**src/rtl/truth_table_monitor.sv**
```systemverilog
// Passive checker: samples the DUT output once per stable input vector (SETTLE edges after a change) and scores it.
// Result pulses appear the cycle after the check edge; it never stalls anything.
module truth_table_monitor #(
    parameter int                  WIDTH    = 2,
    parameter int                  SETTLE   = 4,
    parameter logic [2**WIDTH-1:0] EXPECTED = 4'b1000,
    parameter int                  ERR_W    = 8
) (
    input  logic                  clk,
    input  logic                  rst,
    input  logic                  clear,
    input  logic [WIDTH-1:0]      inputs,
    input  logic                  out,
    output logic                  checked,
    output logic                  mismatch,
    output logic [ERR_W-1:0]      err_count,
    output logic [2**WIDTH-1:0]   covered,
    output logic                  done,
    output logic                  first_fail_valid,
    output logic [WIDTH-1:0]      first_fail_idx,
    output logic                  first_fail_value
);

    localparam logic [7:0]       SETTLE_LAST = 8'(SETTLE - 1);
    localparam logic [ERR_W-1:0] ERR_MAX     = '1;

    typedef enum logic {
        SETTLING,
        HOLD
    } state_t;

    state_t           state;
    state_t           state_nxt;
    logic [WIDTH-1:0] prev;
    logic [7:0]       cnt;
    logic [7:0]       cnt_nxt;
    logic             changed;
    logic             do_check;
    logic             miss;

    assign changed = (inputs != prev);
    assign miss    = (out != EXPECTED[inputs]);

    always_ff @(posedge clk or posedge rst) begin
        if (rst) begin
            state <= SETTLING;
            cnt   <= '0;
            prev  <= '0;
        end else begin
            state <= state_nxt;
            cnt   <= cnt_nxt;
            prev  <= inputs;
        end
    end

    // clear restarts settling exactly like a vector change, and swallows a coincident check
    always_comb begin
        state_nxt = state;
        cnt_nxt   = cnt;
        do_check  = 1'b0;
        if (clear || changed) begin
            state_nxt = SETTLING;
            cnt_nxt   = '0;
        end else if (state == SETTLING) begin
            if (cnt == SETTLE_LAST) begin
                do_check  = 1'b1;
                state_nxt = HOLD;
            end else begin
                cnt_nxt = cnt + 8'd1;
            end
        end
    end

    always_ff @(posedge clk or posedge rst) begin
        if (rst) begin
            checked          <= 1'b0;
            mismatch         <= 1'b0;
            err_count        <= '0;
            covered          <= '0;
            first_fail_valid <= 1'b0;
            first_fail_idx   <= '0;
            first_fail_value <= 1'b0;
        end else if (clear) begin
            checked          <= 1'b0;
            mismatch         <= 1'b0;
            err_count        <= '0;
            covered          <= '0;
            first_fail_valid <= 1'b0;
            first_fail_idx   <= '0;
            first_fail_value <= 1'b0;
        end else begin
            checked  <= do_check;
            mismatch <= do_check && miss;
            if (do_check) begin
                covered[inputs] <= 1'b1;
                if (miss) begin
                    if (err_count != ERR_MAX) begin
                        err_count <= err_count + 1'b1;
                    end
                    if (!first_fail_valid) begin
                        first_fail_valid <= 1'b1;
                        first_fail_idx   <= inputs;
                        first_fail_value <= out;
                    end
                end
            end
        end
    end

    // covered only ever gains bits between clears, so this is naturally sticky
    assign done = &covered;

endmodule

```
**config.mk**
```make
export PLATFORM = ihp-sg13g2
export DESIGN_NAME = truth_table_monitor
export DESIGN_NICKNAME = d
export VERILOG_FILES = /design/src/rtl/truth_table_monitor.sv
export SDC_FILE = /design/constraint.sdc
export NUM_CORES = 1
export LEC_CHECK = 0
export ABC_AREA = 1
export BUFFER_PORTS_ARGS = -buffer_cell sg13g2_buf_4
export CORE_MARGIN = 24
export CORE_UTILIZATION = 45
export DETAILED_ROUTE_END_ITERATION = 8
export GPL_ROUTABILITY_DRIVEN = 0
export PLACE_DENSITY = 0.68
export SLEW_MARGIN = 15
export SYNTH_ARGS = -nofsm -noshare
export SYNTH_HDL_FRONTEND = slang
export SYNTH_SLANG_ARGS = --single-unit
```
**constraint.sdc**
```tcl
create_clock -name clk -period 2.1 [get_ports clk]
set_input_delay 0.21 -clock clk [delete_from_list [all_inputs] [get_ports clk]]
set_output_delay 0.21 -clock clk [all_outputs]
set_load 0.005 [all_outputs]
```
; ---- Word level (Yosys, flattened, before mapping)
; Index checks and enable logic that the tools add are counted.
[op_classes]
n_addsub = 2
n_lt_le_gt_ge = 2
n_eq_ne = 7
n_mux = 31
n_bitwise = 1
n_reduce_logical = 11
[op_table]
columns = operator, n
row1 = $mux 8, 7
row2 = $add 8x1->8 const B, 2
row3 = $mux 1, 16
row4 = $eq 8x2->1 const B, 1
row5 = $mux 2, 4
row6 = $mux 4, 2
row7 = $ne 8x8->1 const B, 1
row8 = $reduce_and 3->1, 2
row9 = $reduce_bool 2->1, 3
row10 = $ne 2x2->1 const B, 2
row11 = $or 4x4->4, 1
row12 = $reduce_and 2->1, 2
row13 = $reduce_and 4->1, 1
row14 = $lt 2x3->1 const B, 1
row15 = $bmux 1 s2, 1
row16 = $demux 1 s2, 1
row17 = $ge 2x1->1 const B, 1
row18 = $logic_and 1x1->1, 2
row19 = $ne 2x1->1 const B, 1
row20 = $ne 2x2->1, 1
row21 = $logic_or 1x1->1, 1
row22 = $ne 1x1->1, 1
[word_totals]
reg_bits = 29
input_bits = 6
output_inout_bits = 19
word_cells = 64

; ---- Depth between registers and ports, before layout
; Gate-level depths: netlist (run 1).
[depth]
ltp_word = 7
ltp_mapped = 10
mapped_depth_nobuf = 10

; ---- Worst setup path after synthesis (run 1)
; OpenSTA, ideal clock, no wires.
[synth_path]
kind = input to register
start = input port inputs[0]
end = register err_count[1]
setup_ns = 0.118
t_arrival_ns = 0.945
t_required_ns = 1.982
slack_ns = 1.036
cell_stages = 7
path_buffers = 0
cell_sequence = xnor2_1 nand3_1 nor3_2 nand2_2 nand2_2 nand2_1 nand2_1
[synth_via]
elab_chain_len = 5
elab_cells_between_ends = 9
cone_classes = eq/ne: 2 / mux: 3 / reduce/logical: 4
[synth_lines]
columns = item, line
row1 = "start, declared", 12  ; input logic [WIDTH-1:0] inputs,
row2 = $bmux 1 s2 / $ne 2x2->1 (equally long branches), "42, 41"
row3 = $mux 1 (implied by the code) / $logic_or 1x1->1 (equally long branches), "42, 61"
row4 = $ne 1x1->1 / $mux 1 (equally long branches), "42, 61"
row5 = $reduce_bool 2->1 (no source line), n/a
row6 = $reduce_and 3->1 (no source line) (*), n/a
row7 = "end signal, assigned", 98  ; err_count <= err_count + 1'b1;
row8 = "end, declared", 16  ; output logic [ERR_W-1:0] err_count,
; Mark *: on every way between the ends. The rest lies on a longest branch, timed or not. The select of a mux whose other input is x is not followed.
; A chain may end at the register's enable or synchronous reset.

; ---- Final worst setup path (run 1)
[layout_path]
start = register err_count[0]
end = register err_count[2]
[layout_via]
elab_chain_len = 5
elab_cells_between_ends = 8
cone_classes = add/sub: 1 / eq/ne: 1 / mux: 4 / reduce/logical: 2
[layout_lines]
columns = item, line
row1 = $add 8x1->8, 98
row2 = $mux 8, 97  ; if (err_count != ERR_MAX) begin
row3 = $mux 8, 96  ; if (miss) begin
row4 = $mux 8, 94  ; if (do_check) begin
row5 = $mux 8, 83  ; end else if (clear) begin
; Parallel ways exist; a longest one is shown, timed or not. The select of a mux whose other input is x is not followed.

==> results of run 1 <==
[worst min path at each step]
stage	slack, ns	depth (start not counted)	startpoint	endpoint
after floorplan	0.24	0	inputs[0]	prev[0]
after global placement	0.28	2	cnt[1]	cnt[1]
after detailed placement	0.29	2	cnt[1]	cnt[1]
after CTS	0.09	1	inputs[1]	prev[1]
after global routing	0.08	1	inputs[0]	prev[0]
final	0.1	1	inputs[1]	prev[1]
[through the flow]
stage                util  area [µm²]  total power, W  setup slack, ns
floorplan               -        2490        0.000816             1.04
global route        0.563        3010         0.00117            0.585
global placement    0.536        2860        0.000842            0.793
detailed placement  0.536        2860        0.000843            0.731
finish              0.563        3010         0.00113            0.803
CTS                 0.563        3010         0.00113            0.778
[cells by family after synthesis]
family,synth area share
compound gates,0.0655
xor+xnor,0.0175
buf+inv,0.0590
flops,0.570
simple gates,0.288
[power by group]
| part | internal [W] | switching (W) |
|---|---|---|
| sequential | 0.000768 | 0.0000117 |
| clock | 0.000160 | 0.000132 |
| combinational | 0.0000234 | 0.0000308 |
| total | 0.000952 | 0.000175 |
[cell usage in the layout (no fill, tap or decap)]
| master | n |
|---|---|
| nor2_1 | 15 |
| nand3_1 | 15 |
| nor3_2 | 1 |
| nand2_1 | 35 |
| nand2b_1 | 1 |
| xnor2_1 | 2 |
| nor4_1 | 1 |
| a21oi_1 | 15 |
| o21ai_1 | 3 |
| nor3_1 | 11 |
| inv_1 | 26 |
| buf_1 | 4 |
| dfrbpq_1 | 29 |
| buf_4 | 33 |
| buf_2 | 1 |
| nor2_2 | 1 |
| xor2_1 | 1 |
| nand2_2 | 3 |
| inv_2 | 1 |
| nor2b_1 | 3 |
| nand4_1 | 1 |
[registers in the layout (all words and copies together), names as in the netlist]
signal	cells
cnt	8
err_count	8
covered	4
first_fail_idx	2
prev	2
checked	1
first_fail_valid	1
first_fail_value	1
mismatch	1
state	1
[layer usage]
metal	part of all wire	up-vias
Metal4	0.0095	0
Metal3	0.41	10
Metal1	-	626
Metal2	0.58	512
Metal5	0	-
[area by class of cell]
cell class	instances	area [µm²]	area share
Sequential cell	29	1420	0.472
Inverter	24	132	0.0440
Clock inverter	3	16.3	0.00542
Clock buffer	9	131	0.0434
Multi-Input combinational cell	108	924	0.307
Timing Repair Buffer	29	386	0.128
[worst max-delay path: cells and delay by family, from the launching register on]
family / cells / cell delay [ns]
DFF: 1 / 0.25
and+or+nand+nor: 7 / 0.94
==> flow_summary.ini, run 1 <==
[timing]
setup_viol = 0
hold_viol = 0
relSlewSlack = 0.875
hold_ws_ns = 0.0992
slew_viol_final = 0
worstMarginPinSlew_ns = 0.313
drv_fanout = 0
finalSetupTns_ns = 0
fin_skew_ns = 0.00348
fmaxAchievable_mhz = 771
finalCritPeriodShare = 0.618
period_needed_ns = 1.30
rsz0062_at_grt = no

[drt]
vias_per_cell = 5.68
ant_nets = 0
first_pass_iters = 4
wl_metal2_um = 2520
routed-wl-metal3_um = 1770
wl_um = 4330
wl_metal4_um = 41
num_vias = 1148
drc = 0
drt-initial-drc-count = 68
wire_per_inst_um = 21.4

[placement]
place_hpwl_um = 3450
place_inst = 190
port_buffers = 24

[grt]
use_metal4 = 0
grt_pass1_wl_um = 7140
grt_use_total = 0.0432
grt_max_degree = 9
use_metal3 = 0.0627
grt-busiest-layer = Metal2
globalRoutemetal2Util = 0.117
grt_pass1_vias = 1154
antenna_found_initial = 0
overflow = 0

[floorplan]
dieWidth_um = 122
initial_core_util = 0.466
core_um2 = 5340
taps = 0
die_area_um2 = 15000
fp.dieH_um = 122
rows = 19
io_pins = 25

[yosys]
synthMostInstantiatedCell = nand2_1
synthTopCellsByCount = nand2_1 (35), dfrbpq_1 (29), inv_1 (23)
synth_fp_nets = 169
syn_avg_cell_area_um2 = 15.3
ys.flop_type = dfrbpq_1
yosysWarnings = 1
netlist_instances = 163
synth.largest_area_cell = dfrbpq_1
netlist_area_um2 = 2490
synth_top_cell_area_share = 0.570
synthDistinctLibCells = 19
yosysSeqAreaShare = 0.570
yosys_register_bits = 29
ys_top_cells_by_area = dfrbpq_1 (57%), nand2_1 (10%), a21oi_1 (5.5%), nand3_1 (5.5%), inv_1 (5.0%)

[cells_and_area]
nets = 207
area_growth_pct = 20.8
nFillCells = 297
antenna_cells = 0
layout-drive-gt1-share = 0.198
fin_cells = 202

[worst_hold_path]
worstHoldPathType = in2reg

[pwr]
ir_drop_mv = 2.22
powerDensity_nw_per_um2 = 374
p_leak_nw = 161

[critical_path]
path_cells = nand3_1 > nor3_1 > nand4_1 > nand2_2 > nand2_2 > nand2_1 > nand2_1
r2r_end = err_count[2]
endpoint_kind = flip-flop
crit_slowest_cell = nor3_1
cp.arrival_ns = 1.40
start_kind = flip-flop
required_ns = 2.20
startpoint = err_count[0]
cpPeakStageDelay_ns = 0.26
endpoint = err_count[2]
r2r_cells = 7
crit_type = reg2reg
rrSetupSlack_ns = 0.80
cp_max_fo = 8
r2r_start = err_count[0]

[clock_tree]
clock_sinks = 29
root_buffer = buf_4
cts_made_buffers = 9
tritoncts = built
h-tree-depth = 3
clkSlewWorstSetupHoldPaths_ns = 0.04
cts_setup_buffers = 0
post_cts_resized = 0
cts_hold_buf = 0
cts_buffer_depth = 2
clk_latency_ns = 0.22

[job]
maxCapViolCount = 0

[outcome]
status = completed
(Power assumes the default switching activity.)
==> inputs of run 2 (changes only) <==
--- a/config.mk
+++ b/config.mk
@@ -11,7 +11,7 @@
 export CORE_UTILIZATION = 45
 export DETAILED_ROUTE_END_ITERATION = 8
 export GPL_ROUTABILITY_DRIVEN = 0
-export PLACE_DENSITY = 0.68
+export PLACE_DENSITY = 0.7
 export SLEW_MARGIN = 15
 export SYNTH_ARGS = -nofsm -noshare
 export SYNTH_HDL_FRONTEND = slang
==> constraint.sdc (replaced) <==
create_clock -name clk -period 1.1 [get_ports clk]
set_input_delay 0.11 -clock clk [delete_from_list [all_inputs] [get_ports clk]]
set_output_delay 0.11 -clock clk [all_outputs]
set_load 0.005 [all_outputs]
==> run 2 against run 1 <==
Net effect: the flow now finishes with violations (negative setup slack); register-to-register slack got worse by 0.81 ns; final cell count rose by 12%; critical path depth rose by 5; die area did not move; largest power group unchanged; design area rose by 8.4%; non-clock buffer count rose by 24; global-route usage rose by 0.072 points.
==> flow_summary.ini, run 2 (same netlist as run 1, synthesis figures left out) <==
[outcome]
status = finished with violations
failed_checks = negative setup slack

[cells_and_area]
final_cell_mix = buf_4 (33), nand2_1 (29), dfrbpq_1 (27)
area_growth_pct = 31.0
antenna_cells = 0
layout-drive-gt1-share = 0.239
fin_area_um2 = 3260
nFillCells = 276
nets = 231
mostFrequentLayoutCell = buf_4
reg_top3 = cnt (8), err_count (8), covered (4)

[critical_path]
r2r_cells = 12
cp_max_fo = 3
startpoint = cnt[1]
endpoint_kind = flip-flop
cp.arrival_ns = 1.21
r2r_start = cnt[1]
rrSetupSlack_ns = -0.01
r2r_end = cnt[7]
crit_type = reg2reg
start_kind = flip-flop
required_ns = 1.20

[grt]
overflow = 0
grt_pass1_vias = 1252
grt_max_degree = 9
antenna_found_initial = 0
grt_use_total = 0.0439
grt_pass1_wl_um = 7470

[placement]
post_dp_cell_area_um2 = 2990
port_buffers = 24
place_hpwl_um = 3630

[drt]
first_pass_iters = 4
wire_per_inst_um = 21.0
wl_um = 4740
ant_nets = 0
num_vias = 1267
vias_per_cell = 5.61
drt-initial-drc-count = 67
drc = 0

[pwr]
p_switching_w = 0.000341
powerDensity_nw_per_um2 = 667
p_int_w = 0.00184
power_frac_clock = 0.256
comb_power_share = 0.065
p_leak_nw = 150
p_seq_frac = 0.680
sw_frac_of_total = 0.156
ir_drop_mv = 6.47

[timing]
relSlewSlack = 0.910
fin_skew_ns = 0.00398
slew_viol_final = 0
hold_ws_ns = 0.0607
setup_viol = 1
finalWorstSetupSlack_ns = -0.0105
period_needed_ns = 1.11
rsz0062_at_grt = yes
worstMarginPinSlew_ns = 0.226
hold_viol = 0
finalCritPeriodShare = 1.01
drv_fanout = 0
fmaxAchievable_mhz = 901

[worst_hold_path]
holdPathStages = 2
min-delay-start = clear
min_to = covered[3]
worstHoldPathType = in2reg

[job]
maxCapViolCount = 0

[clock_tree]
cts_buffer_depth = 2
cts_made_buffers = 9
clock_sinks = 29
clkSlewWorstSetupHoldPaths_ns = 0.04
h-tree-depth = 3
clk_latency_ns = 0.21
root_buffer = buf_4
tritoncts = built

[floorplan]
core_um2 = 5340
fp.dieH_um = 122
initial_core_util = 0.466
io_pins = 25
die_area_um2 = 15000
taps = 0
dieWidth_um = 122
rows = 19
## run 2: cell count changes in the layout (fill, tap and decap cells not counted), sizes merged
cell         delta
dlygate4sd3     +2
buf            +22
## run 2: how the worst max path moves through the flow
stage / to / slack [ns]
6_report: cnt[7] / -0.01
4_1_cts: err_count[2] / 0.005
5_1_grt: cnt[7] / -0.06
2_1_floorplan: cnt[7] / 0.05
3_5_place_dp: covered[0] / 0.006
3_3_place_gp: covered[0] / 0.06
## run 2: timing repair
action                                  4_1_cts  5_1_grt
hold endpoints to repair                      0        2
setup buffers                                 0        5
endpoints found under the setup margin        0       17
hold buffers                                  0        2
resized for setup                             0       15
## run 2: final cells by class
type / instances / area, µm² / area share
timing repair buffer: 53 / 595 / 0.182
inverter: 24 / 134 / 0.0411
clock inverter: 3 / 16.3 / 0.00500
multi-input combinational: 108 / 963 / 0.295
clock buffer: 9 / 131 / 0.0400
sequential: 29 / 1420 / 0.436
## run 2: through the flow
| stage | worst slack (ns) | power, W | util | cells | setup TNS [ns] |
|---|---|---|---|---|---|
| finish | -0.0105 | 0.00218 | 0.611 | 226 | -0.0105 |
| global placement | 0.0551 | 0.00162 | 0.559 | 207 | 0 |
| detailed placement | 0.00616 | 0.00163 | 0.559 | 207 | 0 |
| CTS | 0.00511 | 0.00217 | 0.587 | 219 | 0 |
| global route | -0.0592 | 0.00225 | 0.611 | 226 | -0.508 |
| floorplan | 0.0462 | 0.00156 | - | 163 | 0 |
## run 2: critical path, cell delays in order (launching register included)
cell,delay (ns)
dfrbpq_2,0.19
nand2_2,0.05
inv_2,0.04
nand2_2,0.04
nor2_2,0.04
buf_1,0.07
buf_1,0.07
nor3_1,0.14
nand2_1,0.13
nor2b_2,0.08
nand2_1,0.07
nand2_1,0.04
nor2_1,0.03
## run 2: per-layer routing
| layer | share of wire | GRT usage | vias to the layer above | routed length [µm] |
|---|---|---|---|---|
| Metal1 | - | - | 673 | - |
| Metal3 | 0.39 | 0.0594 | 28 | 1860 |
| Metal5 | 0 | 0 | - | 0 |
| Metal2 | 0.59 | 0.124 | 566 | 2800 |
| Metal4 | 0.018 | 0 | 0 | 83 |
## run 2: power groups by stage
stage,Clock [W],Sequential [W],Combinational (W)
final,0.000557,0.00148,0.000141
after global routing,0.000611,0.00148,0.000156
after CTS,0.000565,0.00148,0.000133
after detailed placement,0,0.00149,0.000133
after global placement,0,0.00149,0.000129
after floorplan,0,0.00150,0.0000586
==> inputs of run 3 (changes only) <==
--- a/config.mk
+++ b/config.mk
@@ -11,6 +11,7 @@
 export CORE_UTILIZATION = 45
 export DETAILED_ROUTE_END_ITERATION = 8
 export GPL_ROUTABILITY_DRIVEN = 0
+export MAX_ROUTING_LAYER = Metal4
 export PLACE_DENSITY = 0.7
 export SLEW_MARGIN = 15
 export SYNTH_ARGS = -nofsm -noshare
==> run 3 against run 2 <==
Net effect: non-clock buffer count did not move; combinational power barely moved; design area did not move; critical path depth did not move; utilization did not move; flip-flop and latch count did not move; the flow now finishes without violations; clock skew barely moved; via count fell by 1.7%; clock power barely moved; wire length fell by 0.46%; critical endpoint unchanged.
==> flow_summary.ini, run 3 (same netlist as run 1, synthesis figures left out) <==
[floorplan]
dieWidth_um = 122
core_um2 = 5340
io_pins = 25
die_area_um2 = 15000
fp.dieH_um = 122
initial_core_util = 0.466
rows = 19
taps = 0

[clock_tree]
clkSlewWorstSetupHoldPaths_ns = 0.04
h-tree-depth = 3
clk_latency_ns = 0.21
clock_sinks = 29
cts_buffer_depth = 2
tritoncts = built
root_buffer = buf_4
cts_made_buffers = 9

[timing]
worstMarginPinSlew_ns = 0.224
setup_viol = 0
slew_viol_final = 0
fmaxAchievable_mhz = 911
finalCritPeriodShare = 0.998
period_needed_ns = 1.10
hold_ws_ns = 0.0630
hold_viol = 0
fin_skew_ns = 0.00371
drv_fanout = 0
rsz0062_at_grt = yes
relSlewSlack = 0.911

[critical_path]
r2r_end = cnt[7]
required_ns = 1.20
endpoint_kind = flip-flop
crit_type = reg2reg
cp_max_fo = 3
start_kind = flip-flop
r2r_cells = 12
rrSetupSlack_ns = 0.002
cp.arrival_ns = 1.20
r2r_start = cnt[1]

[drt]
first_pass_iters = 4
wl_metal2_um = 2780
drt-initial-drc-count = 74
routed-wl-metal3_um = 1840
num_vias = 1245
drc = 0
vias_per_cell = 5.51
wire_per_inst_um = 20.9
wl_metal4_um = 94
ant_nets = 0
wl_um = 4710

[cells_and_area]
utilization = 0.611
antenna_cells = 0
area_growth_pct = 31.0
layout-drive-gt1-share = 0.239
fin_area_um2 = 3260
final_cell_mix = buf_4 (33), nand2_1 (29), dfrbpq_1 (27)
nets = 231
mostFrequentLayoutCell = buf_4
reg_top3 = cnt (8), err_count (8), covered (4)

[worst_hold_path]
min-delay-start = clear
worstHoldPathType = in2reg
min_to = covered[3]
holdPathStages = 2

[grt]
globalRoutemetal2Util = 0.127
antenna_found_initial = 0
grt_pass1_vias = 1247
use_metal4 = 0
grt_pass1_wl_um = 7490
overflow = 0
use_metal3 = 0.0587
grt_use_total = 0.0617
grt-busiest-layer = Metal2
grt_max_degree = 9

[pwr]
ir_drop_mv = 6.47
p_leak_nw = 150
powerDensity_nw_per_um2 = 667
power.total_w = 0.00218

[placement]
post_dp_cell_area_um2 = 2990
place_hpwl_um = 3630
port_buffers = 24

[job]
maxCapViolCount = 0

[outcome]
status = completed
[run 3: how the worst max path moves through the flow]
stage                     startpoint      endpoint  slack (ns)  depth (start not counted)
after floorplan               cnt[0]        cnt[7]        0.05                          9
after global placement     inputs[0]    covered[0]        0.06                          7
after detailed placement   inputs[0]    covered[0]       0.006                          7
after CTS                     cnt[0]  err_count[2]       0.005                         10
after global routing          cnt[1]        cnt[7]       -0.06                         12
final                         cnt[1]        cnt[7]       0.002                         12
[run 3: layer usage]
layer / vias to the layer above / part of all wire
Metal2: 548 / 0.59
Metal5: - / 0
Metal1: 672 / -
Metal3: 25 / 0.39
Metal4: 0 / 0.020
[run 3: timing repair]
action / CTS / global route
endpoints found under the hold margin: 0 / 2
endpoints found under the setup margin: 0 / 17
resized for setup: 0 / 15
hold buffers: 0 / 2
setup buffers: 0 / 5
[run 3: area by class of cell]
cell class	instances	area, µm²
Clock buffer	9	131
Inverter	24	134
Clock inverter	3	16.3
Timing Repair Buffer	53	595
Fill cell	276	2080
Multi-Input combinational cell	108	963
Sequential cell	29	1420
[run 3: worst max-delay path: stages (launching register included)]
cell and delay [ns]:
dfrbpq_2 0.19, nand2_2 0.05, inv_2 0.04, nand2_2 0.04, nor2_2 0.04, buf_1 0.07
buf_1 0.07, nor3_1 0.14, nand2_1 0.12, nor2b_2 0.08, nand2_1 0.07, nand2_1 0.04
nor2_1 0.03
[run 3: metrics by stage]
step | instances | setup WS (ns) | setup TNS, ns
2_1_floorplan | 163 | 0.0462 | 0
3_3_place_gp | 207 | 0.0551 | 0
3_5_place_dp | 207 | 0.00616 | 0
4_1_cts | 219 | 0.00511 | 0
5_1_grt | 226 | -0.0579 | -0.522
6_report | 226 | 0.00213 | 0
[run 3: power breakdown]
part,internal [W],switching [W]
registers,0.00147,0.0000106
logic,0.0000615,0.0000791
clock network,0.000307,0.000249
total,0.00184,0.000339
